==> config.mk <==
export PLATFORM = asap7
export DESIGN_NAME = node_port_rx_flat
export DESIGN_NICKNAME = d
export VERILOG_FILES = /design/src/rtl/node_port_rx_if.sv /design/src/rtl/node_port_rx.sv /design/src/flat_wrapper.sv
export SDC_FILE = /design/constraint.sdc
export NUM_CORES = 1
export LEC_CHECK = 0
export CAP_MARGIN = 0
export CORE_MARGIN = 2
export CORE_UTILIZATION = 45
export CORNER = WC
export DETAILED_ROUTE_END_ITERATION = 10
export DONT_BUFFER_PORTS = 1
export GPL_TIMING_DRIVEN = 0
export PLACE_DENSITY_LB_ADDON = 0.3
export RECOVER_POWER = 50
export SLEW_MARGIN = 40
export SYNTH_ARGS = -nofsm -noshare
export SYNTH_HDL_FRONTEND = slang
export SYNTH_SLANG_ARGS = --single-unit
==> constraint.sdc <==
# times in ps, capacitances in fF
create_clock -name clk -period 550 [get_ports clk]
set_input_delay 55 -clock clk [delete_from_list [all_inputs] [get_ports clk]]
set_output_delay 55 -clock clk [all_outputs]
set_load 1 [all_outputs]
==> src/rtl/node_port_rx_if.sv <==
// Flit type and the point-to-point node_port link between routers.
// Upstream drives flit/enable; the receiver answers with ack.
package node_port_pkg;
  typedef logic [15:0] flit_t;
endpackage

interface node_port;
  import node_port_pkg::*;
  flit_t flit;
  logic  enable;
  logic  ack;

  modport up   (output flit, output enable, input ack);
  modport down (input flit, input enable, output ack);
endinterface

==> src/rtl/node_port_rx.sv <==
// Router input port: accepts flits from the node_port link into a small FIFO
// and presents them as a first-word-fall-through valid/ready stream.
module node_port_rx
  import node_port_pkg::*;
#(
  parameter int DEPTH = 4,
  parameter int CNT_W = 16
) (
  input  logic                   clk,
  input  logic                   reset,
  node_port.down                 in,
  output flit_t                  out_flit,
  output logic                   out_valid,
  input  logic                   out_ready,
  output logic [$clog2(DEPTH):0] occupancy,
  output logic [CNT_W-1:0]       rx_count
);

  localparam int AW = $clog2(DEPTH);
  localparam logic [AW:0] FULL = (AW + 1)'(DEPTH);

  flit_t         mem [DEPTH];
  logic [AW-1:0] wr_ptr;
  logic [AW-1:0] rd_ptr;
  logic          push;
  logic          pop;

  // Ack looks only at enable and registered state; a pop never frees a slot
  // in the same cycle, so out_ready has no path to ack.
  assign in.ack    = in.enable & ~reset & (occupancy != FULL);
  assign push      = in.ack;
  assign out_valid = (occupancy != '0);
  assign pop       = out_valid & out_ready;
  assign out_flit  = mem[rd_ptr];

  always_ff @(posedge clk) begin
    if (reset) begin
      wr_ptr    <= '0;
      rd_ptr    <= '0;
      occupancy <= '0;
      rx_count  <= '0;
    end else begin
      if (push) begin
        wr_ptr   <= wr_ptr + 1'b1;
        rx_count <= rx_count + 1'b1;
      end
      if (pop) begin
        rd_ptr <= rd_ptr + 1'b1;
      end
      case ({push, pop})
        2'b10:   occupancy <= occupancy + 1'b1;
        2'b01:   occupancy <= occupancy - 1'b1;
        default: occupancy <= occupancy;
      endcase
    end
  end

  // Storage is not reset; stale entries are never visible because out_valid
  // is derived from occupancy.
  always_ff @(posedge clk) begin
    if (push) begin
      mem[wr_ptr] <= in.flit;
    end
  end

endmodule

==> src/flat_wrapper.sv <==
// flat-port wrapper written by rule: the top's interface ports become plain ports
module node_port_rx_flat import node_port_pkg::*;
#(
  parameter int DEPTH = 4,
  parameter int CNT_W = 16
)
  (clk, reset, out_flit, out_valid, out_ready, occupancy, rx_count, in_flit, in_enable, in_ack);
  node_port in_i ();
  input  logic clk;
  input  logic reset;
  output flit_t out_flit;
  output logic out_valid;
  input  logic out_ready;
  output logic [$clog2(DEPTH):0] occupancy;
  output logic [CNT_W-1:0] rx_count;
  input wire logic [$bits(in_i.flit)-1:0] in_flit;
  input wire logic [$bits(in_i.enable)-1:0] in_enable;
  output wire logic [$bits(in_i.ack)-1:0] in_ack;
  assign in_i.flit = in_flit;
  assign in_i.enable = in_enable;
  assign in_ack = in_i.ack;
  node_port_rx #(.DEPTH(DEPTH), .CNT_W(CNT_W)) u_core (.clk(clk), .reset(reset), .in(in_i), .out_flit(out_flit), .out_valid(out_valid), .out_ready(out_ready), .occupancy(occupancy), .rx_count(rx_count));
endmodule
# --- Word level (Yosys, flattened, before mapping) ---
# Memory sizes are Yosys's and may differ from the RTL's. A register that Yosys moved wholly into a read port is not among the register bits.
# Index checks and enable logic that the tools add are counted.
word_totals:
  ff_bits: 23
  mem_bits_rw: 64
  in_bits: 20
  out_inout_bits: 37
  elab_cells: 24
  n_memories: 1
classes:
  n_addsub: 5
  eq_ne: 3
  mux: 5
  bitwise_logic: 4
  n_reduce_logical: 2
memory_table:
  columns: ["name", "words", "word_bits", "read_ports", "rd_ports_with_merged_regs", "wr", "line", "rtl"]
  rows:
  - ["u_core.mem", 4, 16, 1, 1, 1, "node_port_rx.sv:22", "flit_t mem [DEPTH];"]
ops:
  columns: ["operator", "n"]
  rows:
  - ["$add A16 B1 Y16 const B", 1]
  - ["$pmux W3 S2", 1]
  - ["$add A2 B1 Y2 const B", 2]
  - ["$mux W2", 2]
  - ["$add A3 B1 Y3 const B", 1]
  - ["$and A1 B1 Y1", 3]
  - ["$ne A3 B3 Y1 const B", 1]
  - ["$reduce_bool A3 Y1", 1]
  - ["$sub A3 B1 Y3 const B", 1]
  - ["$eq A2 B1 Y1 const B", 1]
  - ["$eq A2 B2 Y1 const B", 1]
  - ["$mux W1", 2]
  - ["$reduce_bool A2 Y1", 1]
  - ["$not A1 Y1", 1]

# --- Longest topological paths before layout ---
# Gate-level depths: netlist (run 1).
logic_depth:
  ltp_word: 5
  depth_mapped: 9
  mapped_depth_nobuf: 6

# --- Worst setup path after synthesis (run 1) ---
# Ideal clock, no wire load.
synth_path:
  kind: "reg-to-reg"
  from: "register u_core.occupancy[0]"
  to: "register u_core.rx_count[5]"
  setup_ps: 29.2
  arrival_ps: 382.9
  setup_slack_ps: 137.9
  stages_incl_launch_ff: 7
  path_buffers: 1
  cell_sequence: "DFFHQNx1 AND2x4 AO211x2 BUFx6f OR5x1 OAI21x1 AND3x2"
synth_between:
  elab_chain_cells: 2
synth_lines:
  columns: ["item", "line", "rtl"]
  rows:
  - ["start, declared", "node_port_rx.sv:15", "output logic [$clog2(DEPTH):0] occupancy,"]
  - ["start signal, assigned", "node_port_rx.sv:51", "2'b10: occupancy <= occupancy + 1'b1;"]
  - ["start signal, assigned", "node_port_rx.sv:52", "2'b01: occupancy <= occupancy - 1'b1;"]
  - ["start signal, assigned", "node_port_rx.sv:53", "default: occupancy <= occupancy;"]
  - ["$ne A3 B3 Y1", "node_port_rx.sv:30", "assign in.ack = in.enable & ~reset & (occupancy != FULL);"]
  - ["$and A1 B1 Y1", "node_port_rx.sv:30", null]
  - ["end signal, assigned", "node_port_rx.sv:45", "rx_count <= rx_count + 1'b1;"]
  - ["end, declared", "node_port_rx.sv:16", "output logic [CNT_W-1:0] rx_count"]
# No other way between the ends.
# A chain may end at the register's enable or synchronous reset.

# --- Worst setup path in the final report (run 1) ---
layout_path:
  from: "register u_core.occupancy[0]"
  to: "memory u_core.mem[2][13] (netlist name)"
layout_between:
  elab_chain_cells: 4
layout_lines:
  columns: ["item", "line", "rtl"]
  rows:
  - ["$ne A3 B3 Y1", "node_port_rx.sv:30", null]
  - ["$and A1 B1 Y1", "node_port_rx.sv:30", null]
  - ["net in_ack", "flat_wrapper.sv:18", "output wire logic [$bits(in_i.ack)-1:0] in_ack;"]
  - ["$mux W1", "node_port_rx.sv:61", "if (push) begin"]
  - ["$mux W1 (implied by the code)", "node_port_rx.sv:62", "mem[wr_ptr] <= in.flit;"]
  - ["end, declared", "node_port_rx.sv:22", null]
# The timed path passes the listed nets, and every way through them passes these cells.

==> summary.md, run 1 <==
| Metric | Value |
|---|---|
| Outcome | completed |
| Drt via density | ~6.4 |
| Post-DP HPWL | 833 um |
| Leading area contributor after synthesis | DFFHQNx1 |
| Layout cell share with drive strength beyond 1 | 27.4% |
| CP max stage delay | 118 ps |
| Yosys reg bits | approximately 90 |
| Internal | 0.310 mW |
| Largest net degree at the start of global routing | 14 |
| Rows | 41 |
| Post-route clock skew | between 6 and 7 ps |
| Yosys Warn Count | 1 |
| DRC violation count after routing | 0 |
| Fillers | 650 |
| Area of the multi-input gates | 27.7 um2 |
| Count leader, synth | AO21x1 |
| Reg2Reg Depth | 8 |
| WP data required | 646 ps |
| Fin. max-slew vios | 0 |
| CP arrival | 610 ps |
| Clock Sinks | 89 |
| RSZ-0062 raised after global routing | no |
| Wire per inst | 1.94 um |
| DR WL M4 | 125 um |
| Hold Path Sink | u_core.mem[0][6] |
| Clock power share | 21.2% |
| Sw power | 0.111 mW |
| Pleak | roughly 800 nW |
| Hold Crit Start | in_flit[6] |
| Final Cell Area | between 60 and 70 um2 |
| Routability cong. | roughly 0.54 |
| Max-cap viol count | 0 |
| Die Span X | 15.5 um |
| R2r setup slk | 37 ps |
| Register area | 26.0 um2 |
| Hold Buf Count CTS | 53 |
| Critical Path End Type | flip-flop |
| Hold WS | 7.28 ps |
| CP max FO | 10 |
| # resized after CTS | 0 |
| R2R Path Start | u_core.occupancy[0] |
| Sequential area share after synthesis | 43.7% |
| Port Buffers | 0 |
| Mean post-synth cell area | 0.126 um2 |
| Clk slew on worst S/H paths | 38 ps |
| Root Driver | BUFx4 |
| Post-synth top area share | between 40% and 50% |
| CP Cell Sequence | AND2x4, AO211x2, INVx1, AND3x1, BUFx2, NOR2x1, AO21x1, BUFx2 |
| Area of the core | roughly 130 um2 |
| Worst slew pin tran | 119 ps |
| Sequential share of power | between 50 and 60% |
| Final #Nets | ~560 |
| Final setup vio count | 0 |
| Pwr per Cell Area | 6330 nW/um2 |
| Synth Net Count | slightly below 500 |
| First-pass GRT wire length | 1880 um |
| Area contributors post-synth | DFFHQNx1 (44%), AO21x1 (15%), NOR2x1 (12%) |
| Cell Area, Synth | roughly 59 um2 |
| Drt initial violations | 104 |
| Total CTS buffers | 9 |
| Util after Layout | a little over half |
| Clk buf depth | 2 |
| Setup bufs post-CTS | 0 |
| Hold path cells | 2 |
| Switching share of total power | 26.3% |
| Clock latency on the worst-skew pair | 93 ps |
| Peak Freq | 1950 MHz |
| Minimum clock period | about 510 ps |
| Gate power share | 24.3% |
| Area grow syn2layout | 12.4% |
| WL M3 | about 570 um |
| Top routing layer in use | M5 |
| Asr flop ratio synth | 0% |
| Die height | 15.5 um |
| Max VDD drop | 1.63 mV |
| Period Utilization, post-route | 93.3% |
| CTS tree | done |
| GRT Residual Overflow | 0 |
| Ports | 57 |
| M2 Wirelength | 484 um |
| FF-to-FF End | u_core.mem[2][13] |
| 1st-pass router iterations | 4 |
| Setup crit start kind | flip-flop |
| Slowest library cell on the worst path | DFFHQNx1 |
| Starting density of the core | between 40% and 50% |
| H-tree depth | 3 |
| Critical path type | reg2reg |
| Synth top cells by count | AO21x1 (101), DFFHQNx1 (89), NOR2x1 (80) |
| Design Power | 0.423 mW |
| Hold Violations, Final | 0 |
| Post-Synthesis Cells | between 400 and 500 |
| Area post-placement | 61.8 um2 |
| Final WL | ~1200 um |
| Most used cell, CP | BUFx2 |
| Distinct cells, synth | 33 |
| Prevailing post-synth register cell | DFFHQNx1 |
| Die Area | around 240 um2 |
| Number of global-route vias before repair | 3677 |
| Setup tns final | 0 ps |
| Via count | 3987 |
| Normalized max-slew margin | around 63% |
| Detail Route Antenna Nets | 0 |
| Overall Global Routing Usage | 6.08% |
| ANT cells | 0 |
| Min-delay worst type | in2reg |
## per-layer routing
layer / global-route usage (%) / vias to the layer above
M1: - / 1659
M2: 13.3 / 2077
M3: 11.8 / 218
M4: 2.70 / 33
M5: 1.81 / 0
M6: 0 / 0
M7: 0 / -
## final cells by class
| cell class | count | share of cell area [%] |
|---|---|---|
| Clock inverter | 1 | 0.109 |
| Inverter | 61 | 3.99 |
| Buffer | 29 | 3.69 |
| Tap cell | 82 | 3.58 |
| Clock buffer | 15 | 2.49 |
| Timing Repair Buffer | 53 | 5.78 |
| Sequential cell | 89 | 38.9 |
| Multi-Input combinational cell | 292 | 41.5 |
## power groups by stage
stage / Clock (mW) / Sequential (mW) / Combinational (mW)
3_5_place_dp: 0 / 0.236 / 0.0902
5_1_grt: 0.0956 / 0.232 / 0.109
3_3_place_gp: 0 / 0.236 / 0.0894
2_1_floorplan: 0 / 0.235 / 0.0828
6_report: 0.0897 / 0.230 / 0.103
4_1_cts: 0.0916 / 0.230 / 0.104
## worst max-delay path, delay by kind of cell, from the launching register on
| kind | cells | cell delay [ps] |
|---|---|---|
| compound gates | 2 | 76 |
| buf+inv | 3 | 163 |
| simple gates | 3 | 158 |
| flops | 1 | 118 |
## state kept, by name, summed over array words and instances (netlist names), named ones only
signal,count
u_core.wr_ptr,2
u_core.rx_count,16
u_core.rd_ptr,2
u_core.mem,64
u_core.occupancy,3
## metrics by stage
step                setup WS [ps]  cells
floorplan                     138    471
global placement              117    553
detailed placement            116    553
CTS                          39.7    622
global route                 15.7    622
finish                       36.6    622
## worst max path at each step
stage | startpoint | to | slack, ps | depth (start not counted)
after floorplan | u_core.occupancy[0] | u_core.rx_count[5] | 138 | 6
final | u_core.occupancy[0] | u_core.mem[2][13] | 37 | 8
after global routing | u_core.occupancy[0] | u_core.mem[2][13] | 16 | 8
after CTS | flip-flop | out_flit[6] | 40 | 4
after detailed placement | u_core.occupancy[0] | u_core.rx_count[14] | 116 | 6
after global placement | u_core.occupancy[0] | u_core.rx_count[14] | 117 | 6
## placed cells by master, fill, tap and decap left out, types with 3 or more instances in the layout
master,n
OR4x2,4
NOR2x1,80
AND3x1,14
OR3x1,6
NAND2x1,19
AND2x2,10
BUFx4,9
INVx1,61
OA211x2,17
OR4x1,6
XNOR2x2,6
AND3x2,3
BUFx2,77
AO21x1,101
DFFHQNx1,89
OA21x2,6
BUFx3,6
OAI21x1,4
## cell families after synthesis
logic type | count (synthesis) | synth area share [%]
buffers and inverters | 90 | 9.12
AOI/OAI and AO/OA | 133 | 21.3
DFF | 89 | 43.7
xor gates and xnor gates | 8 | 2.21
and+or+nand+nor | 151 | 23.7
(Power assumes the default switching activity.)
==> run 2, diff against run 1 <==
Settings changed: BUFFER_PORTS_ARGS set to -buffer_cell BUFx2_ASAP7_75t_R, DONT_BUFFER_PORTS 1 to not set.
==> run 2 against run 1 <==
Combinational power hardly changed; maximum frequency is 0.20% higher; largest power group unchanged; register-to-register slack better by 13 ps; largest cell class unchanged; flip-flop and latch count unchanged; utilization rose by 1.2 points; first-iteration DRC count is 38% lower; design area increased by 2.2%; critical endpoint is now out_flit[14].
==> summary.md, run 2 (synthesis gave the netlist of run 1 again) <==
| Metric | Value |
|---|---|
| Outcome | completed |
| Most used cell, CP | BUFx2 |
| Via count | 4133 (+3.7%) |
| M3 GRT Util | 12.0% (+0.22 points) |
| Critical path type | reg2out |
| Setup tns final | 0 ps (unchanged) |
| Area of the core | 126 um2 (unchanged) |
| Max VDD drop | 1.79 mV (+9.3%) |
| Sequential share of power | 53.8% (-0.7 points) |
| CP Cell Sequence | INVx1, BUFx2, OA211x2, AO21x1, BUFx2 |
| Min-delay worst type | in2reg |
| Post-DP HPWL | 860 um (+3.2%) |
| Switching share of total power | 26.6% (+0.21 points) |
| Clk buf depth | 2 (unchanged) |
| Grt peak-use layer | M2 |
| Critical Path End Type | output pin |
| Commonest non-fill, non-tap cell in the layout | AO21x1 |
| Clk slew on worst S/H paths | 39 ps (+2 ps) |
| Max reg flops | 64 (unchanged) |
| Normalized max-slew margin | 64.1% (+1.3 points) |
| Hold Violations, Final | 0 (unchanged) |
| 1st-pass router iterations | 4 (unchanged) |
| CP max stage delay | 118 ps (about the same) |
| Area post-placement | 65.9 um2 (+6.6%) |
| DRC violation count after routing | 0 (unchanged) |
| Slowest library cell on the worst path | DFFHQNx2 |
| M4 GRT Util | 2.56% (-0.15 points) |
| Fillers | 710 (+9.2%) |
| Largest regs | u_core.mem (64), u_core.rx_count (16), u_core.occupancy (3) |
| Die Span X | 15.5 um (unchanged) |
| Die Area | 240 um2 (unchanged) |
| Setup bufs post-CTS | 0 (unchanged) |
| Ports | 57 (unchanged) |
| Overall Global Routing Usage | 6.20% (+0.13 points) |
| Port Buffers | 56 (+56) |
| Sw power | 0.114 mW (+2.1%) |
| Post-route clock skew | 5.91 ps (-0.247 ps) |
| Drt via density | 6.44 (+0.43%) |
| Root Driver | BUFx4 |
| Final Cell Area | 68.3 um2 (+2.2%) |
| Clock latency on the worst-skew pair | 93 ps (about the same) |
| CTS tree | done |
| Layout cell share with drive strength beyond 1 | 30.2% (+2.8 points) |
| Pwr per Cell Area | 6270 nW/um2 (-0.90%) |
| CP arrival | 457 ps (-153 ps) |
| RSZ-0062 raised after global routing | no |
| Max-cap viol count | 0 (unchanged) |
| WP data required | 495 ps (-151 ps) |
| GRT Residual Overflow | 0 (unchanged) |
| Wire per inst | 1.88 um (-3.4%) |
| Internal | 0.314 mW (+1.0%) |
| Final setup vio count | 0 (unchanged) |
| Die height | 15.5 um (unchanged) |
| H-tree depth | 3 (unchanged) |
| Gate power share | 24.0% (-0.3 points) |
| Top reg by flops | u_core.mem |
| First-pass GRT wire length | 1940 um (+3.6%) |
| Largest net degree at the start of global routing | 15 (+1) |
| Worst slew pin tran | 115 ps (-4.07 ps) |
| Clock Sinks | 89 (unchanged) |
| M2 usage | 13.5% (+0.14 points) |
| Total CTS buffers | 9 (unchanged) |
| Peak Freq | 1950 MHz (+0.20%) |
| Design Power | 0.428 mW (+1.3%) |
| Clock power share | 22.2% (+1.0 points) |
| Detail Route Antenna Nets | 0 (unchanged) |
| Final WL | 1200 um (-0.33%) |
| Number of global-route vias before repair | 3927 (+6.8%) |
| CP max FO | 10 (unchanged) |
| Pleak | 841 nW (+4.7%) |
| Rows | 41 (unchanged) |
| Period Utilization, post-route | 93.2% (-0.19 points) |
| Area grow syn2layout | 14.9% |
| Setup crit start kind | flip-flop |
| Minimum clock period | 512 ps (-1.04 ps) |
| ANT cells | 0 (unchanged) |
| Fin. max-slew vios | 0 (unchanged) |
| Routability cong. | 0.543 (+0.20%) |
| Starting density of the core | 47.1% (unchanged) |
| Final #Nets | 575 (+3.6%) |
| Drt initial violations | 65 (-38%) |
| Most frequent cells in the layout | AO21x1 (101), BUFx2 (98), DFFHQNx1 (88) |
[run 2: cell count changes in the layout (fill, tap and decap cells not counted), sizes merged]
cell  before  now
BUF       97  115
INV       62   64
[run 2: what timing repair did]
| action | CTS | global route |
|---|---|---|
| setup endpoints to repair | 0 | 10 |
| hold buffers | 17 | 0 |
| gates resized for setup | 0 | 1 |
| hold endpoints to repair | 65 | 0 |
[run 2: final cells by class]
class	instances	area, um2	area share [%]
clock buffer	13	1.65	2.41
clock inverter	3	0.219	0.320
inverter	61	2.67	3.91
multi-input combinational	292	27.7	40.6
sequential	89	26.0	38.0
tap	82	2.39	3.50
buffer	29	2.35	3.44
timing repair buffer	73	5.32	7.79
[run 2: power by group through the flow]
stage	clock network [mW]	registers, mW	logic (mW)
after floorplan	0	0.235	0.0828
after global placement	0	0.236	0.101
after detailed placement	0	0.237	0.102
after CTS	0.0962	0.230	0.105
after global routing	0.101	0.232	0.110
final	0.0951	0.230	0.103
[run 2: path summary, 6_finish.rpt]
| kind | start | to | slack [ps] | cells past startpoint |
|---|---|---|---|---|
| max | flip-flop | out_flit[14] | 38 | 5 |
| max reg2reg | u_core.occupancy[0] | u_core.mem[3][12] | 49 | 8 |
| min reg2reg | u_core.rx_count[14] | u_core.rx_count[14] | 85 | 1 |
| min | reset | u_core.occupancy[1] | 5 | 3 |
[run 2: routing by layer]
| layer | up-vias | wire length, um |
|---|---|---|
| M1 | 1699 | - |
| M2 | 2195 | 487 |
| M3 | 207 | 555 |
| M4 | 32 | 121 |
| M5 | 0 | 39 |
| M6 | 0 | 0 |
| M7 | - | 0 |
[run 2: per-stage QoR]
| step | utilization [%] | worst slack [ps] | hold slack [ps] | cells |
|---|---|---|---|---|
| finish | 54.1 | 37.6 | 5.28 | 642 |
| global route | 54.1 | 14.6 | 0.241 | 642 |
| CTS | 54.7 | 13.0 | 2.36 | 642 |
| detailed placement | 52.3 | 114 | 86.6 | 609 |
| global placement | 52.3 | 117 | 83.7 | 609 |
| floorplan | - | 138 | 46.3 | 471 |
[run 2: worst max-delay path, delay by kind of cell (launching register included)]
family	cells	cell delay [ps]
compound gates	2	100
buf+inv	3	144
flops	1	118
